File: src/rtl/muxn1_arb.sv
// muxn1_arb: N:1 multiplexer with a one-entry registered output and
// valid/ready handshaking on every input channel and on the output.
// The channel is picked by an external selector (directed mode) or, when the
// design is built with MUXN1_ARB_RR_EN defined, by a round-robin arbiter over
// the channels that currently present data (mode=1).
// Without MUXN1_ARB_RR_EN the mode input is ignored and no pointer is built.
module muxn1_arb #(
    parameter int  WIDTH  = 2,
    parameter int  NUM_CH = 4,
    localparam int SEL_W  = $clog2(NUM_CH)
) (
    input  logic                    clk,
    input  logic                    reset,
    input  logic                    mode,
    input  logic [SEL_W-1:0]        selector,
    input  logic [NUM_CH*WIDTH-1:0] data_in,
    input  logic [NUM_CH-1:0]       valid_in,
    output logic [NUM_CH-1:0]       ready_in,
    output logic [WIDTH-1:0]        data_out,
    output logic                    valid_out,
    input  logic                    ready_out,
    output logic [SEL_W-1:0]        grant_out,
    output logic                    sel_err
);

    // Channel count at selector width + 1 so out-of-range selectors compare correctly.
    localparam logic [SEL_W:0] NUM_CH_W = NUM_CH[SEL_W:0];

    // Output register and sticky error flag
    logic [WIDTH-1:0]  data_q,  data_d;
    logic [SEL_W-1:0]  grant_q, grant_d;
    logic              valid_q, valid_d;
    logic              err_q,   err_d;

    logic              load_en;
    logic              sel_in_range;
    logic              rr_mode;
    logic [SEL_W-1:0]  cand;
    logic              cand_ok;
    logic [NUM_CH-1:0] hit;
    logic              cand_valid;
    logic              accept;
    logic              err_set;
    logic [WIDTH-1:0]  cand_data;

    // The output slot can take a new item when empty or being drained this cycle.
    assign load_en      = !valid_q || ready_out;
    assign sel_in_range = ({1'b0, selector} < NUM_CH_W);

`ifdef MUXN1_ARB_RR_EN
    logic [SEL_W-1:0]    ptr_q, ptr_d;
    logic [2*NUM_CH-1:0] valid_dbl;
    logic [SEL_W-1:0]    rr_off;
    logic                rr_found;
    logic [SEL_W:0]      rr_sum;
    logic [SEL_W-1:0]    rr_cand;
    logic [SEL_W:0]      cand_inc;

    assign rr_mode   = mode;
    // Two copies back to back let the scan from ptr wrap without modulo logic.
    assign valid_dbl = {valid_in, valid_in};

    // Find the smallest offset from ptr whose channel is valid, then map it
    // back to a channel index, wrapping at NUM_CH (not at 2**SEL_W).
    always_comb begin
        rr_found = 1'b0;
        rr_off   = '0;
        for (int k = NUM_CH - 1; k >= 0; k--) begin
            if (valid_dbl[k + int'(ptr_q)]) begin
                rr_found = 1'b1;
                rr_off   = SEL_W'(k);
            end
        end
        rr_sum = {1'b0, ptr_q} + {1'b0, rr_off};
        if (rr_sum >= NUM_CH_W) begin
            rr_sum = rr_sum - NUM_CH_W;
        end
        rr_cand = SEL_W'(rr_sum);
    end

    assign cand    = rr_mode ? rr_cand  : selector;
    assign cand_ok = rr_mode ? rr_found : sel_in_range;

    // Pointer moves just past the granted channel on round-robin accepts only.
    always_comb begin
        ptr_d    = ptr_q;
        cand_inc = {1'b0, cand} + 1'b1;
        if (cand_inc == NUM_CH_W) begin
            cand_inc = '0;
        end
        if (accept && rr_mode) begin
            ptr_d = SEL_W'(cand_inc);
        end
    end

    // Round-robin pointer register
    always_ff @(posedge clk) begin
        if (reset) begin
            ptr_q <= '0;
        end else begin
            ptr_q <= ptr_d;
        end
    end
`else
    logic unused_mode;

    assign unused_mode = mode;
    assign rr_mode     = 1'b0;
    assign cand        = selector;
    assign cand_ok     = sel_in_range;
`endif

    // One-hot decode of the candidate; ready goes only to that channel.
    for (genvar gi = 0; gi < NUM_CH; gi++) begin : g_ch
        assign hit[gi]      = cand_ok && (cand == SEL_W'(gi));
        assign ready_in[gi] = hit[gi] && load_en && !reset;
    end

    assign cand_valid = |(hit & valid_in);
    assign accept     = cand_valid && load_en && !reset;
    assign err_set    = !rr_mode && !sel_in_range && (|valid_in);

    // AND-OR mux of the candidate channel's data
    always_comb begin
        cand_data = '0;
        for (int c = 0; c < NUM_CH; c++) begin
            cand_data = cand_data | (data_in[c*WIDTH +: WIDTH] & {WIDTH{hit[c]}});
        end
    end

    // Output slot next state: load on accept, otherwise drain on ready_out.
    always_comb begin
        data_d  = data_q;
        grant_d = grant_q;
        valid_d = valid_q;
        if (accept) begin
            data_d  = cand_data;
            grant_d = cand;
            valid_d = 1'b1;
        end else if (ready_out) begin
            valid_d = 1'b0;
        end
        err_d = err_q | err_set;
    end

    // Output register and sticky error flag, cleared only by reset
    always_ff @(posedge clk) begin
        if (reset) begin
            data_q  <= '0;
            grant_q <= '0;
            valid_q <= 1'b0;
            err_q   <= 1'b0;
        end else begin
            data_q  <= data_d;
            grant_q <= grant_d;
            valid_q <= valid_d;
            err_q   <= err_d;
        end
    end

    assign data_out  = data_q;
    assign grant_out = grant_q;
    assign valid_out = valid_q;
    assign sel_err   = err_q;

endmodule

File: config.mk
export PLATFORM = ihp-sg13g2
export DESIGN_NAME = muxn1_arb
export DESIGN_NICKNAME = d
export VERILOG_FILES = /design/src/rtl/muxn1_arb.sv
export SDC_FILE = /design/constraint.sdc
export NUM_CORES = 1
export LEC_CHECK = 0
export BUFFER_PORTS_ARGS = -buffer_cell sg13g2_buf_2
export CAP_MARGIN = 20
export CELL_PAD_IN_SITES_DETAIL_PLACEMENT = 0
export CELL_PAD_IN_SITES_GLOBAL_PLACEMENT = 2
export CORE_AREA = 24 24 87 90
export CTS_CLUSTER_DIAMETER = 150
export DETAILED_ROUTE_END_ITERATION = 7
export DIE_AREA = 0 0 111 114
export GPL_TIMING_DRIVEN = 1
export PLACE_DENSITY_LB_ADDON = 0.1
export SLEW_MARGIN = 20
export SYNTH_ARGS = -nofsm -noshare
export SYNTH_HDL_FRONTEND = slang
export SYNTH_SLANG_ARGS = --single-unit
File: constraint.sdc
create_clock -name clk -period 0.8 [get_ports clk]
set_input_delay 0.08 -clock clk [delete_from_list [all_inputs] [get_ports clk]]
set_output_delay 0.08 -clock clk [all_outputs]
set_load 0.05 [all_outputs]
==> results of run 1 <==
## tightest hold or removal path: stages
cell and delay (ps):
buf_2 90, buf_1 130, nor2_1 50
## where the power goes
group | switching, mW | internal [mW]
sequential | 0.00630 | 0.363
combinational | 0.113 | 0.0885
clock | 0.0638 | 0.0773
total | 0.183 | 0.529
## stage by stage
step,total power [mW],cells,instance area [um2]
global placement,0.566,71,965
CTS,0.720,77,1040
finish,0.712,77,1050
global route,0.753,77,1050
detailed placement,0.565,71,965
floorplan,0.511,45,771
## cell families (layout without fill, tap and decap cells)
group / Yosys count / after routing / share of synthesized area (%)
AO/OA/AOI/OAI: 7 / 7 / 9.16
buffers and inverters: 6 / 38 / 11.5
flip-flops: 5 / 5 / 35.3
multiplexers: 5 / 5 / 19.6
other: 2 / 6 / 2.09
AND/OR/NAND/NOR: 16 / 16 / 22.3
## routing by layer
metal | GRT usage, % | vias to the layer above
Metal5 | 0 | -
Metal4 | 0 | 0
Metal3 | 4.38 | 0
Metal1 | - | 218
Metal2 | 4.97 | 164
## worst min path at each step
stage | start | cells after the start | to | slack (ps)
floorplan | ready_out | 3 | valid_out$_SDFFE_PP0P_ | 250
CTS | reset | 3 | grant_out[1]$_SDFFE_PP0P_ | 240
global placement | grant_out[1]$_SDFFE_PP0P_ | 2 | grant_out[1]$_SDFFE_PP0P_ | 300
global route | reset | 3 | data_out[0]$_SDFFE_PP0P_ | 250
detailed placement | data_out[1]$_SDFFE_PP0P_ | 2 | data_out[1]$_SDFFE_PP0P_ | 290
finish | reset | 3 | valid_out$_SDFFE_PP0P_ | 250
## flip-flops by register name, summed over array words and instances (netlist names)
| register | count |
|---|---|
| data_out | 2 |
| valid_out | 1 |
| grant_out | 2 |
## cell type report
class | count | area [um2] | share of cell area (%)
tie cells | 6 | 43.5 | 4.14
multi-input cells | 28 | 401 | 38.1
inverters | 2 | 10.9 | 1.03
clock buffers | 3 | 27.2 | 2.59
repair buffers | 32 | 318 | 30.2
clock inverters | 1 | 5.44 | 0.517
flip-flops and latches | 5 | 247 | 23.4
## placed cells by master, fill, tap and decap left out, drive strengths merged, types with 2 or more instances in the layout
cell / instances
buf: 35
inv: 3
nand3: 5
o21ai: 3
and3: 2
tiehi: 5
nor2: 3
mux4: 2
dfrbpq: 5
a21oi: 4
nor4: 4
mux2: 3
## repair_timing
item | in CTS | in global routing
pin swaps | 1 | 2
setup buffers | 2 | 0
resized for setup | 5 | 1
setup endpoints to repair | 4 | 8
==> flow_summary.json, run 1 <==
{
  "taps": 0,
  "rr_worst_depth": 4,
  "cap_violations": 0,
  "hold_viol": 0,
  "routed-via-count": 382,
  "synth_area_leaders": "dfrbpq_1 35%, mux4_1 11%, mux2_2 8.6%",
  "antenna_found_initial": 0,
  "drt-initial-drc-count": 21,
  "holdWs_ps": 245,
  "finalMaxSlewViolations": 0,
  "synthCells": 41,
  "grt_use_total_pct": 2.33,
  "highest_layer": "Metal3",
  "routed-wl-metal4_um": 0,
  "hold_buffers": 0,
  "diodes": 0,
  "hp-class": "input port to flop",
  "metal2Wirelength_um": 993,
  "grt_start_max_net_pins": 6,
  "syn_avg_cell_area_um2": 16.9,
  "routed-wl-metal3_mm": 1.06,
  "ioPinCount": 28,
  "ys_seq_area_share_pct": 35.3,
  "die_y_um": 114,
  "place_ws_ps": 12.1,
  "grt_pass1_vias": 465,
  "ff2ff_setup_slack_ps": 50,
  "crit_family": "simple AND/OR/NAND/NOR gates",
  "arrival_ps": 740,
  "dpl.hpwl_mm": 1.74,
  "drc": 0,
  "via_per_inst": 4.96,
  "worstSetupPathDepth": 3,
  "fin_crit_ps": 815,
  "place_congestion": 0.528,
  "crit_path_max_incr_delay_ps": 190,
  "synthToLayoutAreaGrowth_pct": 51.8,
  "utilization_pct": 27.7,
  "die_area_mm2": 0.0127,
  "start_util_pct": 18.2,
  "finalSetupTns_ps": -15.5,
  "crit_path_max_fanout": 5,
  "cts_buffer_depth": 2,
  "rsz0062_at_grt": "yes",
  "worstPathCellList": "nor2b_2 -> nor4_2 -> buf_8",
  "ys_top_cells_by_count": "5 x dfrbpq_1, 5 x nand3_1, 4 x a21oi_1, 4 x nor4_1",
  "cts-root-buf": "buf_2",
  "crit_start": "valid_out$_SDFFE_PP0P_",
  "ant_nets": 0,
  "rows": 16,
  "yosysUniqueCellTypes": 17,
  "grt_first_pass_wirelength_mm": 2.95,
  "crit_path_end_kind": "primary output",
  "drv_fanout": 0,
  "syn_area_um2": 693,
  "drive_gt1_share_pct": 50.6,
  "slew_headroom_pct": 93.4,
  "portBuffers": 25,
  "cts.sinks": 5,
  "worst-setup-path-type": "flop to primary output",
  "yosysTopAreaCell": "dfrbpq_1",
  "leakagePower_nw": 175,
  "fmax_mhz": 1230,
  "ys.warnings.count": 1,
  "clk_latency_ps": 140,
  "nFillCells": 276,
  "core_area_mm2": 0.00380,
  "r2r_start": "valid_out$_SDFFE_PP0P_",
  "power_density_mw_per_mm2": 676,
  "critPathBufInv": 1,
  "fin_nets": 96,
  "ys_ff_latch": 5,
  "overflow": 0,
  "violations": "setup timing",
  "htree_levels": 1,
  "post_drt_wl_per_cell_um": 26.6,
  "tightest_slew_ps": 165,
  "vdd_ir_drop_max_mv": 1.48,
  "drt_pass1_iterations": 2,
  "crit_required_ps": 720,
  "finalSetupViolations": 1,
  "wirelength_mm": 2.05,
  "cts_tree": "built",
  "numCtsBuffers": 3,
  "post-route-period-util_pct": 102,
  "synth_ff_type": "dfrbpq_1",
  "critPathLaunchType": "flop",
  "cts.clk_slew.worst_paths_ps": 40,
  "worst_path_max_delay_cell": "dfrbpq_2",
  "synth_top_area_share_pct": 35.3,
  "status": "finished with violations",
  "endpoint": "ready_in[0]",
  "layout_setup_ws_ps": -15.5,
  "die_w_um": 111,
  "fin_skew_ps": 3.61,
  "r2r-end": "grant_out[1]$_SDFFE_PP0P_"
}
(Power assumes the default switching activity.)
==> inputs of run 2 (changes only) <==
--- a/config.mk
+++ b/config.mk
@@ -13,7 +13,6 @@
 export CTS_CLUSTER_DIAMETER = 150
 export DETAILED_ROUTE_END_ITERATION = 7
 export DIE_AREA = 0 0 111 114
-export GPL_TIMING_DRIVEN = 1
 export PLACE_DENSITY_LB_ADDON = 0.1
 export SLEW_MARGIN = 20
 export SYNTH_ARGS = -nofsm -noshare
==> constraint.sdc (replaced) <==
create_clock -name clk -period 1 [get_ports clk]
set_input_delay 0.1 -clock clk [delete_from_list [all_inputs] [get_ports clk]]
set_output_delay 0.1 -clock clk [all_outputs]
set_load 0.05 [all_outputs]
==> run 2 against run 1 <==
- the run now ends clean
- critical path depth did not move
- worst hold slack got worse by 36 ps
- via count fell by 3.9%
==> flow_summary.json, run 2 (same netlist as run 1, synthesis figures left out) <==
{
  "cap_violations": 0,
  "status": "finished clean",
  "drt_pass1_iterations": 3,
  "hold_buffers": 0,
  "slew_headroom_pct": 92.8,
  "place_congestion": 0.515,
  "drt-initial-drc-count": 26,
  "grt_first_pass_wirelength_mm": 2.76,
  "core_area_mm2": 0.00380,
  "numCtsBuffers": 3,
  "tightest_slew_ps": 180,
  "power.total_mw": 0.549,
  "cts-root-buf": "buf_2",
  "worstPathCellList": "nor2b_1 -> nor4_1 -> buf_2",
  "cts.sinks": 5,
  "overflow": 0,
  "arrival_ps": 760,
  "diodes": 0,
  "final_common_cell": "buf_2",
  "die_area_mm2": 0.0127,
  "synthToLayoutAreaGrowth_pct": 33.8,
  "cts_tree": "built",
  "critPathLaunchType": "flop",
  "holdWs_ps": 210,
  "dpl.hpwl_mm": 1.71,
  "fin_crit_ps": 860,
  "die_y_um": 114,
  "vdd_ir_drop_max_mv": 1.04,
  "htree_levels": 1,
  "drv_fanout": 0,
  "crit_path_end_kind": "primary output",
  "fin_nets": 91,
  "ff2ff_setup_slack_ps": 260,
  "portBuffers": 25,
  "hp-class": "input port to flop",
  "post_drt_wl_per_cell_um": 26.8,
  "fin_skew_ps": 4.56,
  "ctsResizeCount": 0,
  "worst-setup-path-type": "flop to primary output",
  "rsz0062_at_grt": "no",
  "post-route-period-util_pct": 86.0,
  "worst_path_max_delay_cell": "nor2b_1",
  "cts_setup_buffers": 0,
  "grt_start_max_net_pins": 9,
  "drc": 0,
  "final_cell_mix": "28 x buf_2, 5 x nand3_1, 5 x dfrbpq_1, 5 x tiehi",
  "fmax_mhz": 1160,
  "routed-via-count": 367,
  "power_density_mw_per_mm2": 592,
  "die_w_um": 111,
  "grt_use_total_pct": 2.18,
  "cts_buffer_depth": 2,
  "crit_path_max_incr_delay_ps": 200,
  "finalMaxSlewViolations": 0,
  "ant_nets": 0,
  "drive_gt1_share_pct": 45.8,
  "utilization_pct": 24.4,
  "grt_pass1_vias": 404,
  "start_util_pct": 18.2,
  "leakagePower_nw": 182,
  "crit_required_ps": 900,
  "via_per_inst": 5.10,
  "antenna_found_initial": 0,
  "rows": 16,
  "finalSetupViolations": 0,
  "clk_latency_ps": 140,
  "crit_path_max_fanout": 5,
  "taps": 0,
  "hold_viol": 0,
  "cts.clk_slew.worst_paths_ps": 40,
  "wirelength_mm": 1.93,
  "ioPinCount": 28
}
[run 2: cell count changes in the layout (fill, tap and decap cells not counted), sizes merged]
| cell | delta |
|---|---|
| buf | -5 |
[run 2: final timing paths]
kind / from / to / cells past startpoint
setup / recovery: valid_out$_SDFFE_PP0P_ / ready_in[2] / 3
hold / removal: selector[1] / grant_out[1]$_SDFFE_PP0P_ / 3
hold reg to reg: data_out[0]$_SDFFE_PP0P_ / data_out[0]$_SDFFE_PP0P_ / 2
setup reg to reg: valid_out$_SDFFE_PP0P_ / data_out[0]$_SDFFE_PP0P_ / 4
[run 2: per-stage QoR]
step                std cells  TNS [ps]  setup slack (ps)  area (um2)
floorplan                  45      -733              -183         722
global placement           68         0               151         894
detailed placement         68         0               154         894
CTS                        72         0               114         927
global route               72         0              34.8         927
finish                     72         0               140         927
[run 2: critical path, delay by kind of cell (launching register included)]
family	cells	cell delay [ps]
flip-flops	1	190
buffers and inverters	1	150
AND/OR/NAND/NOR	2	280
[run 2: routing by layer]
layer | share of wire [%] | wire [um] | up-vias | track usage, %
Metal5 | 0 | 0 | - | 0
Metal2 | 54 | 1040 | 156 | 5.13
Metal3 | 46 | 883 | 0 | 3.75
Metal1 | - | - | 211 | -
Metal4 | 0 | 0 | 0 | 0
[run 2: cell type report]
type | instances | area [um2]
inverters | 2 | 10.9
fillers | 280 | 2880
multi-input cells | 28 | 354
tie cells | 6 | 43.5
clock buffers | 3 | 27.2
repair buffers | 27 | 241
flip-flops and latches | 5 | 245
clock inverters | 1 | 5.44
[run 2: power breakdown]
part	switching (mW)	internal, mW	total, mW
Sequential	0.00494	0.289	0.294
Combinational	0.0830	0.0593	0.142
Clock	0.0504	0.0618	0.112
Total	0.138	0.410	0.549
==> inputs of run 3 (changes only) <==
--- a/config.mk
+++ b/config.mk
@@ -5,6 +5,7 @@
 export SDC_FILE = /design/constraint.sdc
 export NUM_CORES = 1
 export LEC_CHECK = 0
+export ABC_AREA = 1
 export BUFFER_PORTS_ARGS = -buffer_cell sg13g2_buf_2
 export CAP_MARGIN = 20
 export CELL_PAD_IN_SITES_DETAIL_PLACEMENT = 0
==> run 3 against run 2 <==
- non-clock buffer count is the same
- worst setup slack better by 19 ps
- clock skew down 1.2 ps
- combinational power increased by 14%
- power increased by 3.0%
- clock power about the same
- routed wire length up 2.9%
- flip-flop and latch count is the same
- first-iteration DRC count increased by 15%
==> flow_summary.json, run 3 <==
{
  "muxShareOfSynthArea_pct": 0,
  "ctsResizeCount": 0,
  "synthCells": 63,
  "grt_use_total_pct": 2.41,
  "syn_area_um2": 871,
  "synth_comb_area_leader": "simple AND/OR/NAND/NOR gates",
  "place_congestion": 0.503,
  "hold_buffers": 0,
  "synth_top_area_share_pct": 28.1,
  "yosysMostFrequentCell": "nand2_1",
  "drc": 0,
  "cts.sinks": 5,
  "leakagePower_nw": 172,
  "worst-setup-path-type": "flop to primary output",
  "fmax_mhz": 1190,
  "overflow": 0,
  "diodes": 0,
  "grt_first_pass_wirelength_mm": 3.15,
  "slew_headroom_pct": 94.4,
  "ioPinCount": 28,
  "internal_power_mw": 0.417,
  "syn_avg_cell_area_um2": 13.8,
  "dpl.hpwl_mm": 1.80,
  "metal2Wirelength_mm": 1.04,
  "synth_ff_type": "dfrbpq_1",
  "power.net_switching_mw": 0.148,
  "rows": 16,
  "finalSetupTns_ps": 0,
  "grt_start_max_net_pins": 9,
  "cts_tree": "built",
  "die_area_mm2": 0.0127,
  "fin_nets": 114,
  "die_y_um": 114,
  "ys_seq_area_share_pct": 28.1,
  "crit_required_ps": 900,
  "critPathLaunchType": "flop",
  "swShare_pct": 26.3,
  "cts_buffer_depth": 2,
  "taps": 0,
  "synth_compound_area_share_pct": 4.79,
  "utilization_pct": 28.3,
  "ys.warnings.count": 1,
  "rsz0062_at_grt": "no",
  "tightest_slew_ps": 140,
  "hold_viol": 0,
  "finalSetupViolations": 0,
  "drv_fanout": 0,
  "htree_levels": 1,
  "yosysTopAreaCell": "dfrbpq_1",
  "cts_setup_buffers": 0,
  "cts.clk_slew.worst_paths_ps": 30,
  "drive_gt1_share_pct": 50.5,
  "grt_pass1_vias": 497,
  "die_w_um": 111,
  "cts-root-buf": "buf_2",
  "ys_ff_latch": 5,
  "via_per_inst": 4.53,
  "ys_top_cells_by_count": "12 x nand2_1, 8 x nand3_1, 6 x nand2_2, 6 x nor2_1",
  "final_cell_mix": "28 x buf_2, 12 x nand2_1, 8 x nand3_1",
  "vdd_ir_drop_max_mv": 1.99,
  "worstPathCellList": "nand2b_1 -> nand2_2 -> nor2b_1 -> buf_2",
  "combPwrFrac_pct": 28.6,
  "wirelength_mm": 1.98,
  "crit_path_max_incr_delay_ps": 180,
  "yosysUniqueCellTypes": 21,
  "synth-xor-area-share_pct": 0,
  "hp-class": "input port to flop",
  "core_area_mm2": 0.00380,
  "post-route-period-util_pct": 84.0,
  "p_seq_share_pct": 52.1,
  "fin_crit_ps": 840,
  "critPathBufInv": 1,
  "drt-initial-drc-count": 30,
  "post_drt_wl_per_cell_um": 20.9,
  "crit_family": "simple AND/OR/NAND/NOR gates",
  "crit_path_end_kind": "primary output",
  "yosys.area_share.simple_pct": 47.9,
  "clk_latency_ps": 140,
  "routed-wl-metal3_um": 937,
  "arrival_ps": 740,
  "routed-via-count": 430,
  "worst_path_max_delay_cell": "dfrbpq_1",
  "ant_nets": 0,
  "numCtsBuffers": 3,
  "cap_violations": 0,
  "finalMaxSlewViolations": 0,
  "start_util_pct": 22.9,
  "pwr-share-clk_pct": 19.3,
  "crit_path_max_fanout": 6,
  "fin_skew_ps": 3.41,
  "routed-wl-metal4_um": 4,
  "drt_pass1_iterations": 3,
  "status": "finished clean",
  "portBuffers": 25,
  "final_common_cell": "buf_2",
  "synth_area_leaders": "dfrbpq_1 28%, buf_16 10%, nand2_1 10%",
  "synthToLayoutAreaGrowth_pct": 23.5,
  "power_density_mw_per_mm2": 525,
  "antenna_found_initial": 0
}
## run 3: final timing paths
path | startpoint | end | slack [ps] | cells past startpoint
worst min-delay path | reset | valid_out$_SDFFE_PP0P_ | 80 | 2
worst max register to register | valid_out$_SDFFE_PP0P_ | data_out[1]$_SDFFE_PP0P_ | 250 | 6
worst min register to register | grant_out[0]$_SDFFE_PP0P_ | grant_out[0]$_SDFFE_PP0P_ | 310 | 2
worst max-delay path | valid_out$_SDFFE_PP0P_ | ready_in[0] | 160 | 4
## run 3: per-layer routing
metal / GRT usage [%] / share of wire, %
Metal2: 5.75 / 52
Metal5: 0 / 0
Metal3: 4.09 / 47
Metal4: 0 / 0.20
## run 3: layout make-up
| cell class | count | area [um2] |
|---|---|---|
| clock buffer | 3 | 27.2 |
| sequential | 5 | 245 |
| clock inverter | 1 | 5.44 |
| timing repair buffer | 27 | 241 |
| inverter | 5 | 54.4 |
| fill | 285 | 2730 |
| tie | 6 | 43.5 |
| multi-input combinational | 48 | 459 |
## run 3: metrics by stage
step	total power, mW	cell area, um2	hold slack, ps	std cells	setup slack [ps]
2_1_floorplan	0.425	900	153	67	85.2
3_3_place_gp	0.463	1040	223	91	94.5
3_5_place_dp	0.462	1040	226	91	93.6
4_1_cts	0.575	1080	76.2	95	137
5_1_grt	0.602	1080	66.3	95	57.4
6_report	0.565	1080	81.9	95	160
## run 3: cells by family (layout without fill, tap and decap cells)
family	after synthesis	in the layout
buffers and inverters	8	36
flip-flops	5	5
AO/OA/AOI/OAI	4	4
other	2	6
AND/OR/NAND/NOR	44	44
## run 3: power by group through the flow
| stage | clock network [mW] | registers, mW | logic (mW) |
|---|---|---|---|
| 3_3_place_gp | 0 | 0.297 | 0.166 |
| 6_report | 0.109 | 0.294 | 0.162 |
| 2_1_floorplan | 0 | 0.322 | 0.103 |
| 3_5_place_dp | 0 | 0.297 | 0.165 |
| 4_1_cts | 0.115 | 0.295 | 0.165 |
| 5_1_grt | 0.127 | 0.295 | 0.179 |
